===== src/rtl/noc_data_enc_mc.sv =====
// Packs FIFO words into NoC packets tagged with PE row/column. Unicast mode
// targets each PE; multicast mode targets a whole row.
module noc_data_enc_mc #(
  parameter int DATA_WIDTH = 16,
  parameter int NUM_ROW    = 4,
  parameter int NUM_COL    = 4,
  localparam int RW = (NUM_ROW > 1) ? $clog2(NUM_ROW) : 1,
  localparam int CW = (NUM_COL > 1) ? $clog2(NUM_COL) : 1,
  localparam int PW = 1 + RW + CW + DATA_WIDTH
) (
  input  logic                  clk,
  input  logic                  rstn,
  input  logic                  start,
  input  logic                  mode,
  input  logic [7:0]            kernel_size,
  input  logic [7:0]            num_channel,
  input  logic                  fifo_empty,
  output logic                  fifo_rd_en,
  input  logic [DATA_WIDTH-1:0] fifo_rd_data,
  output logic                  pkt_valid,
  input  logic                  pkt_ready,
  output logic [PW-1:0]         pkt_data,
  output logic                  busy,
  output logic                  done,
  output logic                  cfg_err
);

  localparam logic [1:0] S_IDLE  = 2'd0;
  localparam logic [1:0] S_SEND  = 2'd1;
  localparam logic [1:0] S_DRAIN = 2'd2;

  localparam int         MIN_RC_I = (NUM_ROW < NUM_COL) ? NUM_ROW : NUM_COL;
  localparam logic [7:0] MIN_RC   = MIN_RC_I[7:0];

  logic [1:0]      r_state;
  logic            r_mode;
  logic [7:0]      r_k;
  logic [7:0]      r_c;
  logic [7:0]      r_q;
  logic [7:0]      r_r;
  logic [7:0]      r_ch;
  logic            r_inflight;
  logic [RW-1:0]   r_tag_row;
  logic [CW-1:0]   r_tag_col;
  logic [PW-1:0]   r_q0;
  logic [PW-1:0]   r_q1;
  logic [1:0]      r_cnt;
  logic            r_done;
  logic            r_cfg_err;

  logic            w_pop;
  logic [2:0]      w_occ_next;
  logic            w_rd_en;
  logic            w_last;
  logic            w_cfg_ok;
  logic [PW-1:0]   w_new_pkt;

  assign w_pop      = (r_cnt != 2'd0) && pkt_ready;
  // Room check counts the word already in flight so the queue can never overflow.
  assign w_occ_next = {1'b0, r_cnt} + {2'b0, r_inflight} - {2'b0, w_pop};
  assign w_rd_en    = (r_state == S_SEND) && !fifo_empty && (w_occ_next < 3'd2);
  assign w_last     = (r_q == r_k - 8'd1) && (r_r == r_k - 8'd1) && (r_ch == r_c - 8'd1);
  assign w_cfg_ok   = (kernel_size != 8'd0) && (kernel_size <= MIN_RC) && (num_channel != 8'd0);
  assign w_new_pkt  = {r_mode, r_tag_row, r_tag_col, fifo_rd_data};

  always_ff @(posedge clk or negedge rstn) begin
    if (!rstn) begin
      r_state   <= S_IDLE;
      r_mode    <= 1'b0;
      r_k       <= 8'd0;
      r_c       <= 8'd0;
      r_q       <= 8'd0;
      r_r       <= 8'd0;
      r_ch      <= 8'd0;
      r_done    <= 1'b0;
      r_cfg_err <= 1'b0;
    end else begin
      r_done    <= 1'b0;
      r_cfg_err <= 1'b0;
      case (r_state)
        S_IDLE: begin
          if (start) begin
            if (w_cfg_ok) begin
              r_mode  <= mode;
              r_k     <= kernel_size;
              r_c     <= num_channel;
              r_q     <= 8'd0;
              r_r     <= 8'd0;
              r_ch    <= 8'd0;
              r_state <= S_SEND;
            end else begin
              r_cfg_err <= 1'b1;
            end
          end
        end
        S_SEND: begin
          if (w_rd_en) begin
            if (r_q == r_k - 8'd1) begin
              r_q <= 8'd0;
              if (r_r == r_k - 8'd1) begin
                r_r  <= 8'd0;
                r_ch <= r_ch + 8'd1;
              end else begin
                r_r <= r_r + 8'd1;
              end
            end else begin
              r_q <= r_q + 8'd1;
            end
            if (w_last) r_state <= S_DRAIN;
          end
        end
        S_DRAIN: begin
          if ((r_cnt == 2'd0) && !r_inflight) begin
            r_done  <= 1'b1;
            r_state <= S_IDLE;
          end
        end
        default: r_state <= S_IDLE;
      endcase
    end
  end

  // The (row, col) tag is captured with the request and travels with the read.
  always_ff @(posedge clk or negedge rstn) begin
    if (!rstn) begin
      r_inflight <= 1'b0;
      r_tag_row  <= '0;
      r_tag_col  <= '0;
    end else begin
      r_inflight <= w_rd_en;
      if (w_rd_en) begin
        r_tag_row <= r_r[RW-1:0];
        r_tag_col <= r_mode ? '0 : r_q[CW-1:0];
      end
    end
  end

  always_ff @(posedge clk or negedge rstn) begin
    if (!rstn) begin
      r_q0  <= '0;
      r_q1  <= '0;
      r_cnt <= 2'd0;
    end else begin
      if (r_inflight && w_pop) begin
        if (r_cnt == 2'd1) begin
          r_q0 <= w_new_pkt;
        end else begin
          r_q0 <= r_q1;
          r_q1 <= w_new_pkt;
        end
      end else if (r_inflight) begin
        if (r_cnt == 2'd0) r_q0 <= w_new_pkt;
        else               r_q1 <= w_new_pkt;
        r_cnt <= r_cnt + 2'd1;
      end else if (w_pop) begin
        r_q0  <= r_q1;
        r_cnt <= r_cnt - 2'd1;
      end
    end
  end

  assign fifo_rd_en = w_rd_en;
  assign pkt_valid  = (r_cnt != 2'd0);
  assign pkt_data   = r_q0;
  assign busy       = (r_state != S_IDLE);
  assign done       = r_done;
  assign cfg_err    = r_cfg_err;

endmodule

===== config.mk =====
export PLATFORM = asap7
export DESIGN_NAME = noc_data_enc_mc
export DESIGN_NICKNAME = d
export VERILOG_FILES = /design/src/rtl/noc_data_enc_mc.sv
export SDC_FILE = /design/constraint.sdc
export NUM_CORES = 1
export LEC_CHECK = 0
export ABC_CLOCK_PERIOD_IN_PS = 307
export BUFFER_PORTS_ARGS = -buffer_cell BUFx2_ASAP7_75t_R
export CAP_MARGIN = 10
export CORE_ASPECT_RATIO = 0.9
export CORE_MARGIN = 1
export CORE_UTILIZATION = 50
export CORNER = BC
export DETAILED_ROUTE_END_ITERATION = 12
export PLACE_DENSITY = 0.79
export SYNTH_ARGS = -nofsm -noshare
export SYNTH_HDL_FRONTEND = slang
export SYNTH_SLANG_ARGS = --single-unit

===== constraint.sdc =====
# times in ps, capacitances in fF
create_clock -name clk -period 307 [get_ports clk]
set_input_delay 46.05 -clock clk [delete_from_list [all_inputs] [get_ports clk]]
set_output_delay 46.05 -clock clk [all_outputs]
set_load 2 [all_outputs]

==> results of run 1 <==
-- layer usage --
layer,wire (um),track usage [%]
M7,0,0
M3,717,16.79
M2,567,20.87
M4,161,3.358
M5,25,1.319
M6,0,0
-- critical path, delay by kind of cell, from the launching register on --
kind	cells	cell delay [ps]
simple gates	4	153
compound gates	3	76
flops	1	45
-- synthesized netlist by cell type (6+ instances only) --
cell,n
NOR2x1,52
AND2x2,6
AND4x1,7
XNOR2x2,14
AND3x1,20
OR4x1,8
OAI21x1,7
AO21x1,47
NAND2x1,45
OR3x1,22
BUFx2,25
INVx1,59
AOI21x1,20
AO221x1,6
OAI22x1,10
DFFASRHQNx1,94
OA211x2,30
OA21x2,21
XOR2x2,12
OR2x2,7
-- area by class of cell --
class                   instances  area [sq um]
inverters                      60         2.654
clock inverters                 4        0.3645
repair buffers                 78         5.963
tie cells                      94         4.112
multi-input cells             361         38.21
fillers                       788         62.91
flip-flops and latches         94         35.63
clock buffers                  12         1.239
well taps                      86         2.508
-- path summary, 6_finish.rpt --
path / slack [ps] / depth (start not counted) / to
setup / recovery: 14 / 7 / r_r[2]$_DFFE_PN0P_
hold / removal: 7 / 2 / r_mode$_DFFE_PN0P_
setup reg to reg: 14 / 7 / r_r[2]$_DFFE_PN0P_
hold reg to reg: 39 / 1 / pkt_data[14]$_DFFE_PN0P_
max in group asynchronous: 204 / 2 / r_ch[2]$_DFFE_PN0P_
min in group asynchronous: 19 / 1 / r_k[2]$_DFFE_PN0P_
-- cells by family after synthesis --
family	Yosys count	share of synthesized area [%]
flip-flops	94	44.85
buffers and inverters	93	6.992
other	1	0.05506
AND/OR/NAND/NOR	182	21.18
AO/OA/AOI/OAI	153	21.67
XOR/XNOR	26	5.249
-- flip-flops by register name (all words and copies together) (netlist names), 8 cells and up --
| signal | count |
|---|---|
| r_k | 8 |
| r_ch | 8 |
| r_q | 8 |
| r_q1 | 21 |
| r_c | 8 |
| pkt_data | 21 |
| r_r | 8 |
-- per-stage QoR --
stage | hold slack (ps) | cells | setup slack [ps] | power [uW] | util, %
after global placement | 39.12 | 773 | 26.59 | 1465 | 58.00
after global routing | 3.404 | 789 | 9.669 | 1796 | 59.04
after floorplan | 29.15 | 642 | 48.75 | 1350 | -
final | 6.886 | 789 | 13.77 | 1736 | 59.04
after detailed placement | 39.54 | 773 | 19.84 | 1484 | 58.00
after CTS | 5.202 | 789 | 17.43 | 1739 | 59.04
-- report_power, final --
| group | switching, uW | internal [uW] |
|---|---|---|
| clock | 162 | 102 |
| sequential | 147 | 566 |
| combinational | 385 | 374 |
| total | 694 | 1040 |
==> out/metrics.cfg, run 1 <==
[status]
status=completed

[cells_and_area]
area.growth.synth_to_final_pct=14.15
stdcell_area_sq_um=90.69
fin_nets=736
mostFrequentLayoutCells=DFFASRHQNx1 (94), TIEHIx1 (94), BUFx2 (65), INVx1 (59), NOR2x1 (52)
drive_gt1_share_pct=27.03
diodes=0

[critical_path]
crit_chain=AND4x1 -> NAND2x2 -> OA211x2 -> OR5x1 -> OA21x2 -> OR3x1 -> OAI22x1
worstPathRequired_ps=342
crit_path_top_delay_cell=AND4x1
critical_path.endpoint_type=flip-flop
crit_fanout=10
critPathLaunch=r_k[0]$_DFFE_PN0P_
cp_slowest_stage_delay_ps=53
startpoint_type=flip-flop
worstPathArrival_ps=328
worstSetupPathType=reg -> reg
worstReg2RegStart=r_k[0]$_DFFE_PN0P_

[timing]
hold_violations=0
maxSlewViolCount=0
rsz0062_at_grt=no
clock_skew_ps=3.208
worstMarginPinSlew_ps=155.0
setup_violations=0
tns_ps=0
max_clock_freq_mhz=3410
period_needed_ps=293.2
fin_crit_sh_pct=95.51
relSlewSlack_pct=51.56

[power]
ir_drop_mv=5.997
leakagePower_uw=0.04539
p_per_area_mw_per_mm2=19140

[drt]
drc_errors=0
num_vias=5521
routedWlPerCell_um=1.866
postRouteAntennaNets=0
dr.pass1.iters=4
viasPerCell=6.997
wirelength_um=1472
first_iter_violations=195

[logic_synthesis]
avgSynthCellArea_sq_um=0.1447
synth_top_area_cell=DFFASRHQNx1
ys_ff_latch=94
netlist.area_leader.share_pct=44.85
synth_warnings=1
synthCells=549
synth_area_leaders=DFFASRHQNx1 (45%), NOR2x1 (5.7%), AO21x1 (5.2%)
ys_types=38
yosysSeqAreaShare_pct=44.85
synth_area_sq_um=79.45
async_flop_share_pct=100.0
ys.flop_type=DFFASRHQNx1

[clock_tree]
holdBufCountCts=0
clk_latency_ps=49
cts_setup_buffers=0
postCtsResizedCells=0
root_buffer=BUFx4
clk_pin_slew_ps=21
cts_buffers=9
clockBufferDepth=2
cts.sinks=94
tritoncts=done
cts-htree-levels=3

[floorplan]
die_area_sq_um=213.4
ios=64
dieHeight_um=13.96
initial_core_util_pct=51.72
num_rows=43
core-area_sq_um=153.6
die_w_um=15.29

[global_route]
grt_pass1_vias=5018
gr-total-overflow=0
grt_max_degree=45
grt_pass1_wl_um=2390
grt_usage_pct=8.610

[flow_run]
drv_cap=0

[min_path]
hp-start=mode
hold_path.class=in -> reg

[placed_design]
routabilityCongestion=0.5759
hpwl_um=1102
dpl_cell_area_sq_um=89.08
portBuffers=63

No activity file was read; power rests on OpenSTA's default activity.
==> run 2, diff against run 1 <==
Settings changed: CTS_CLUSTER_SIZE from default to 16, REMOVE_ABC_BUFFERS from default to 1.
==> out/metrics.cfg, run 2 (synthesized netlist as in run 1, its figures left out) <==
[status]
status=completed

[floorplan]
initial_core_util_pct=51.72
die_w_um=15.29
die_area_sq_um=213.4
core-area_sq_um=153.6
num_rows=43
ios=64
dieHeight_um=13.96

[power]
p_switching_uw=711.1
swShare_pct=40.81
leakagePower_uw=0.04546
comb_power_share_pct=43.5
p_per_area_mw_per_mm2=19080
p_seq_share_pct=40.7
internal-power_uw=1031
ir_drop_mv=5.786
clock_power_share_pct=15.8

[critical_path]
startpoint_type=flip-flop
worstPathRequired_ps=344
crit_fanout=10
worstPathArrival_ps=330
worstSetupPathType=reg -> reg
critical_path.endpoint_type=flip-flop

[global_route]
grt_max_degree=41
grt_usage_pct=8.641
grt_pass1_vias=5182
grt_pass1_wl_um=2413
gr-total-overflow=0

[drt]
wl_m3_um=739
num_vias=5559
highest_layer=M5
routedWlPerCell_um=1.858
m2_length_um=535
dr.pass1.iters=4
wirelength_um=1466
m4_length_um=155
viasPerCell=7.046
drc_errors=0
first_iter_violations=153
postRouteAntennaNets=0

[flow_run]
drv_cap=0

[placed_design]
dpl_cell_area_sq_um=89.03
portBuffers=63
place_ws_ps=18.86
hpwl_um=1108
routabilityCongestion=0.5622

[cells_and_area]
mostFrequentLayoutCells=DFFASRHQNx1 (94), TIEHIx1 (94), BUFx2 (63), INVx1 (59), NOR2x1 (52)
fillCellCount=771
area.growth.synth_to_final_pct=14.98
diodes=0
drive_gt1_share_pct=27.03
stdcell_area_sq_um=91.34
fin_nets=736

[clock_tree]
holdBufCountCts=0
cts_buffers=9
root_buffer=BUFx4
tritoncts=done
cts.sinks=94
cts_setup_buffers=0
clockBufferDepth=2
clk_latency_ps=51
clk_pin_slew_ps=23
cts-htree-levels=3
postCtsResizedCells=0

[timing]
hold_violations=0
fin_crit_sh_pct=95.66
worstMarginPinSlew_ps=104.8
relSlewSlack_pct=67.26
maxSlewViolCount=0
fin_ws_ps=13.33
max_clock_freq_mhz=3405
setup_violations=0
period_needed_ps=293.7
rsz0062_at_grt=no
clock_skew_ps=3.917

[min_path]
hold_path.class=in -> async

run 2: cell types whose count changed in the layout (fill, tap and decap cells not counted):
cell,before,now
BUFx2,65,63
INVx4,1,0
CKINVDCx6p67,0,2
INVx5,2,3
BUFx6f,1,0
BUFx3,14,15
BUFx8,1,0
CKINVDCx5p33,0,1
run 2: path summary, 6_finish.rpt:
check	start	endpoint	slack (ps)	cells after the start
max reg2reg	r_k[2]$_DFFE_PN0P_	r_r[7]$_DFFE_PN0P_	13	7
min	rstn	pkt_data[12]$_DFFE_PN0P_	2	1
max in group asynchronous	rstn	r_c[4]$_DFFE_PN0P_	220	2
min reg2reg	pkt_data[15]$_DFFE_PN0P_	pkt_data[15]$_DFFE_PN0P_	39	1
min in group clk	mode	r_mode$_DFFE_PN0P_	5	2
max	r_k[2]$_DFFE_PN0P_	r_r[7]$_DFFE_PN0P_	13	7
run 2: power groups by stage:
stage,Combinational (uW),Sequential (uW),Clock [uW]
6_report,759,709,275
5_1_grt,795,718,292
4_1_cts,761,709,279
3_5_place_dp,759,722,0
3_3_place_gp,748,718,0
2_1_floorplan,580,722,0
run 2: area by class of cell:
class                      count  area (sq um)  area share (%)
tap                           86         2.508           2.745
clock buffer                   9        0.9185           1.006
inverter                      60         2.654           2.905
clock inverter                 7         1.400           1.532
multi-input combinational    361         38.21           41.84
sequential                    94         35.63           39.01
tie                           94         4.112           4.501
timing repair buffer          78         5.905           6.464
run 2: metrics by stage:
step / hold slack, ps / cells / power [uW] / util (%) / setup TNS (ps)
finish: 1.798 / 789 / 1742 / 59.47 / 0
global route: 2.234 / 789 / 1805 / 59.47 / 0
CTS: 4.279 / 789 / 1749 / 59.47 / 0
detailed placement: 39.43 / 773 / 1481 / 57.96 / 0
global placement: 38.92 / 773 / 1466 / 57.96 / 0
floorplan: 29.15 / 609 / 1302 / - / -584.3
run 2: routing by layer:
layer / global-route usage, % / up-vias
M2: 19.93 / 3067
M3: 17.40 / 357
M7: 0 / -
M4: 2.983 / 53
M5: 2.056 / 0
M6: 0 / 0
M1: - / 2082
run 2: critical path, cell delays in order (launching register included):
cell and delay [ps]:
DFFASRHQNx1 46, AND4x1 54, NAND2x2 12, OA211x2 25, OR5x1 38, OA21x2 29, OR3x1 48, OAI22x1 21
==> run 3, diff against run 2 <==
Settings changed: ABC_AREA from default to 1, REMOVE_ABC_BUFFERS 1 to default.
==> out/metrics.cfg, run 3 <==
[clock_tree]
cts-htree-levels=3
tritoncts=done
root_buffer=BUFx4
clockBufferDepth=2
cts_setup_buffers=0
clk_latency_ps=51
cts.sinks=94
postCtsResizedCells=0
clk_pin_slew_ps=23
cts_buffers=9
holdBufCountCts=0

[critical_path]
crit_chain=INVx2 -> NOR2x2 -> NAND2x1 -> NAND2x1 -> XOR2x2 -> NOR2x1 -> NAND3x1 -> AOI21x1 -> BUFx6f -> NAND3x1 -> NAND2x2
cp_top_family=simple AND/OR/NAND/NOR gates
cp.depth=11
crit_buf_inv=2
worstPathRequired_ps=343
reg2regPathDepth=11
reg2reg_slack_ps=20
worstSetupPathType=reg -> reg
startpoint_type=flip-flop
worstPathArrival_ps=323
cp_slowest_stage_delay_ps=63
crit_path_top_delay_cell=DFFASRHQNx1
crit_fanout=9
critical_path.endpoint_type=flip-flop

[power]
clock_power_share_pct=14.9
comb_power_share_pct=49.0
leakagePower_uw=0.05413
p_switching_uw=805.1
p_seq_share_pct=36.0
p_per_area_mw_per_mm2=18070
swShare_pct=43.22
ir_drop_mv=4.818
internal-power_uw=1058

[timing]
fin_ws_ps=20.36
fin_crit_sh_pct=93.37
maxSlewViolCount=0
tns_ps=0
clock_skew_ps=4.452
period_needed_ps=286.6
worstMarginPinSlew_ps=160.2
relSlewSlack_pct=49.93
hold_violations=0
setup_violations=0
max_clock_freq_mhz=3489
rsz0062_at_grt=no

[min_path]
hold_path.class=in -> reg
min_path_cells=3

[drt]
wirelength_um=1528
dr.pass1.iters=3
drc_errors=0
highest_layer=M5
m4_length_um=151
num_vias=5911
routedWlPerCell_um=1.659
m2_length_um=622
first_iter_violations=138
wl_m3_um=728
postRouteAntennaNets=0
viasPerCell=6.418

[global_route]
gr-total-overflow=0
grt_max_degree=46
grt_pass1_vias=5470
grt_pass1_wl_um=2578
grt_usage_pct=8.268

[logic_synthesis]
ys_ff_latch=94
ys_types=30
async_flop_share_pct=100.0
avgSynthCellArea_sq_um=0.1357
synth_compound_area_share_pct=20.51
netlist.area_leader.share_pct=39.32
ys.flop_type=DFFASRHQNx1
synth.most_common_cell=INVx1
synthCells=668
synth-simple-area-share_pct=25.70
synthXorXnorAreaFrac_pct=6.742
synthAdderAreaFrac_pct=0
yosysSeqAreaShare_pct=39.32
synthTopCellsByCount=INVx1 (103), DFFASRHQNx1 (94), NAND2x1 (91)
synth_area_sq_um=90.62
synth_warnings=1
synth_comb_area_leader=simple AND/OR/NAND/NOR gates
synth_area_leaders=DFFASRHQNx1 (39%), NAND2x1 (8.8%), OAI21x1 (7.0%)
synth_top_area_cell=DFFASRHQNx1

[cells_and_area]
fin_cells=921
diodes=0
fillCellCount=943
drive_gt1_share_pct=22.85
seq_area_sq_um=35.63
multi_input_area_sq_um=47.98
fin_nets=861
stdcell_area_sq_um=103.1
final_common_cell=INVx1
mostFrequentLayoutCells=INVx1 (103), DFFASRHQNx1 (94), TIEHIx1 (94), NAND2x1 (91), NOR2x1 (65)
area.growth.synth_to_final_pct=13.76

[flow_run]
drv_cap=0

[floorplan]
dieHeight_um=14.77
die_w_um=16.19
num_rows=47
initial_core_util_pct=50.47
ios=64
core-area_sq_um=179.5
die_area_sq_um=239.1

[placed_design]
dpl_cell_area_sq_um=101.2
place_ws_ps=24.69
dp_cells=906
hpwl_um=1192
routabilityCongestion=0.5535
portBuffers=63

[status]
status=completed

run 3: changes by cell type after synthesis, sizes merged, moves of 7 or more:
cell	change
NAND2	+54
OAI21	+47
INV	+46
OA211	-30
XOR2	+23
NAND3	+20
OR3	-20
NOR2	+16
XNOR2	-11
OAI22	+9
OR4	-9
AND2	+8
BUF	-7
run 3: power groups by stage:
stage | Clock, uW | Combinational [uW] | Sequential (uW)
global route | 296 | 960 | 681
detailed placement | 0 | 916 | 686
global placement | 0 | 908 | 684
finish | 278 | 913 | 671
CTS | 282 | 918 | 672
floorplan | 0 | 791 | 660
run 3: path summary, 6_finish.rpt:
| check | endpoint | startpoint |
|---|---|---|
| max | r_ch[2]$_DFFE_PN0P_ | r_k[2]$_DFFE_PN0P_ |
| min | pkt_data[9]$_DFFE_PN0P_ | fifo_rd_data[9] |
| max reg2reg | r_ch[2]$_DFFE_PN0P_ | r_k[2]$_DFFE_PN0P_ |
| min reg2reg | pkt_data[16]$_DFFE_PN0P_ | pkt_data[16]$_DFFE_PN0P_ |
| max in group asynchronous | r_q1[19]$_DFFE_PN0P_ | rstn |
| min in group asynchronous | pkt_data[9]$_DFFE_PN0P_ | rstn |
run 3: metal layers:
layer,vias to the layer above,track usage [%]
M6,0,0
M5,0,1.640
M2,3292,20.02
M1,2326,-
M3,264,16.08
M4,29,2.718
M7,-,0
run 3: worst min-delay path, delay by kind of cell:
kind	cells	cell delay, ps
buffers and inverters	1	12
and+or+nand+nor	1	8
AOI/OAI and AO/OA	1	6
run 3: kinds of logic after synthesis:
kind of cell | after synthesis
DFF | 94
AOI/OAI and AO/OA | 170
and+or+nand+nor | 233
xor gates and xnor gates | 38
buffers and inverters | 132
other | 1
run 3: metrics by stage:
stage	utilization, %	total power, uW	hold slack (ps)
5_1_grt	57.41	1937	3.777
3_5_place_dp	56.37	1601	38.33
3_3_place_gp	56.37	1592	37.87
4_1_cts	57.41	1872	5.921
6_report	57.41	1863	6.613
2_1_floorplan	-	1450	29.15
run 3: layout make-up:
cell class | instances | share of cell area, %
multi-input combinational | 441 | 46.55
sequential | 94 | 34.57
timing repair buffer | 77 | 5.813
inverter | 106 | 4.597
tie | 94 | 3.989
tap | 94 | 2.659
clock buffer | 10 | 1.117
clock inverter | 5 | 0.7072
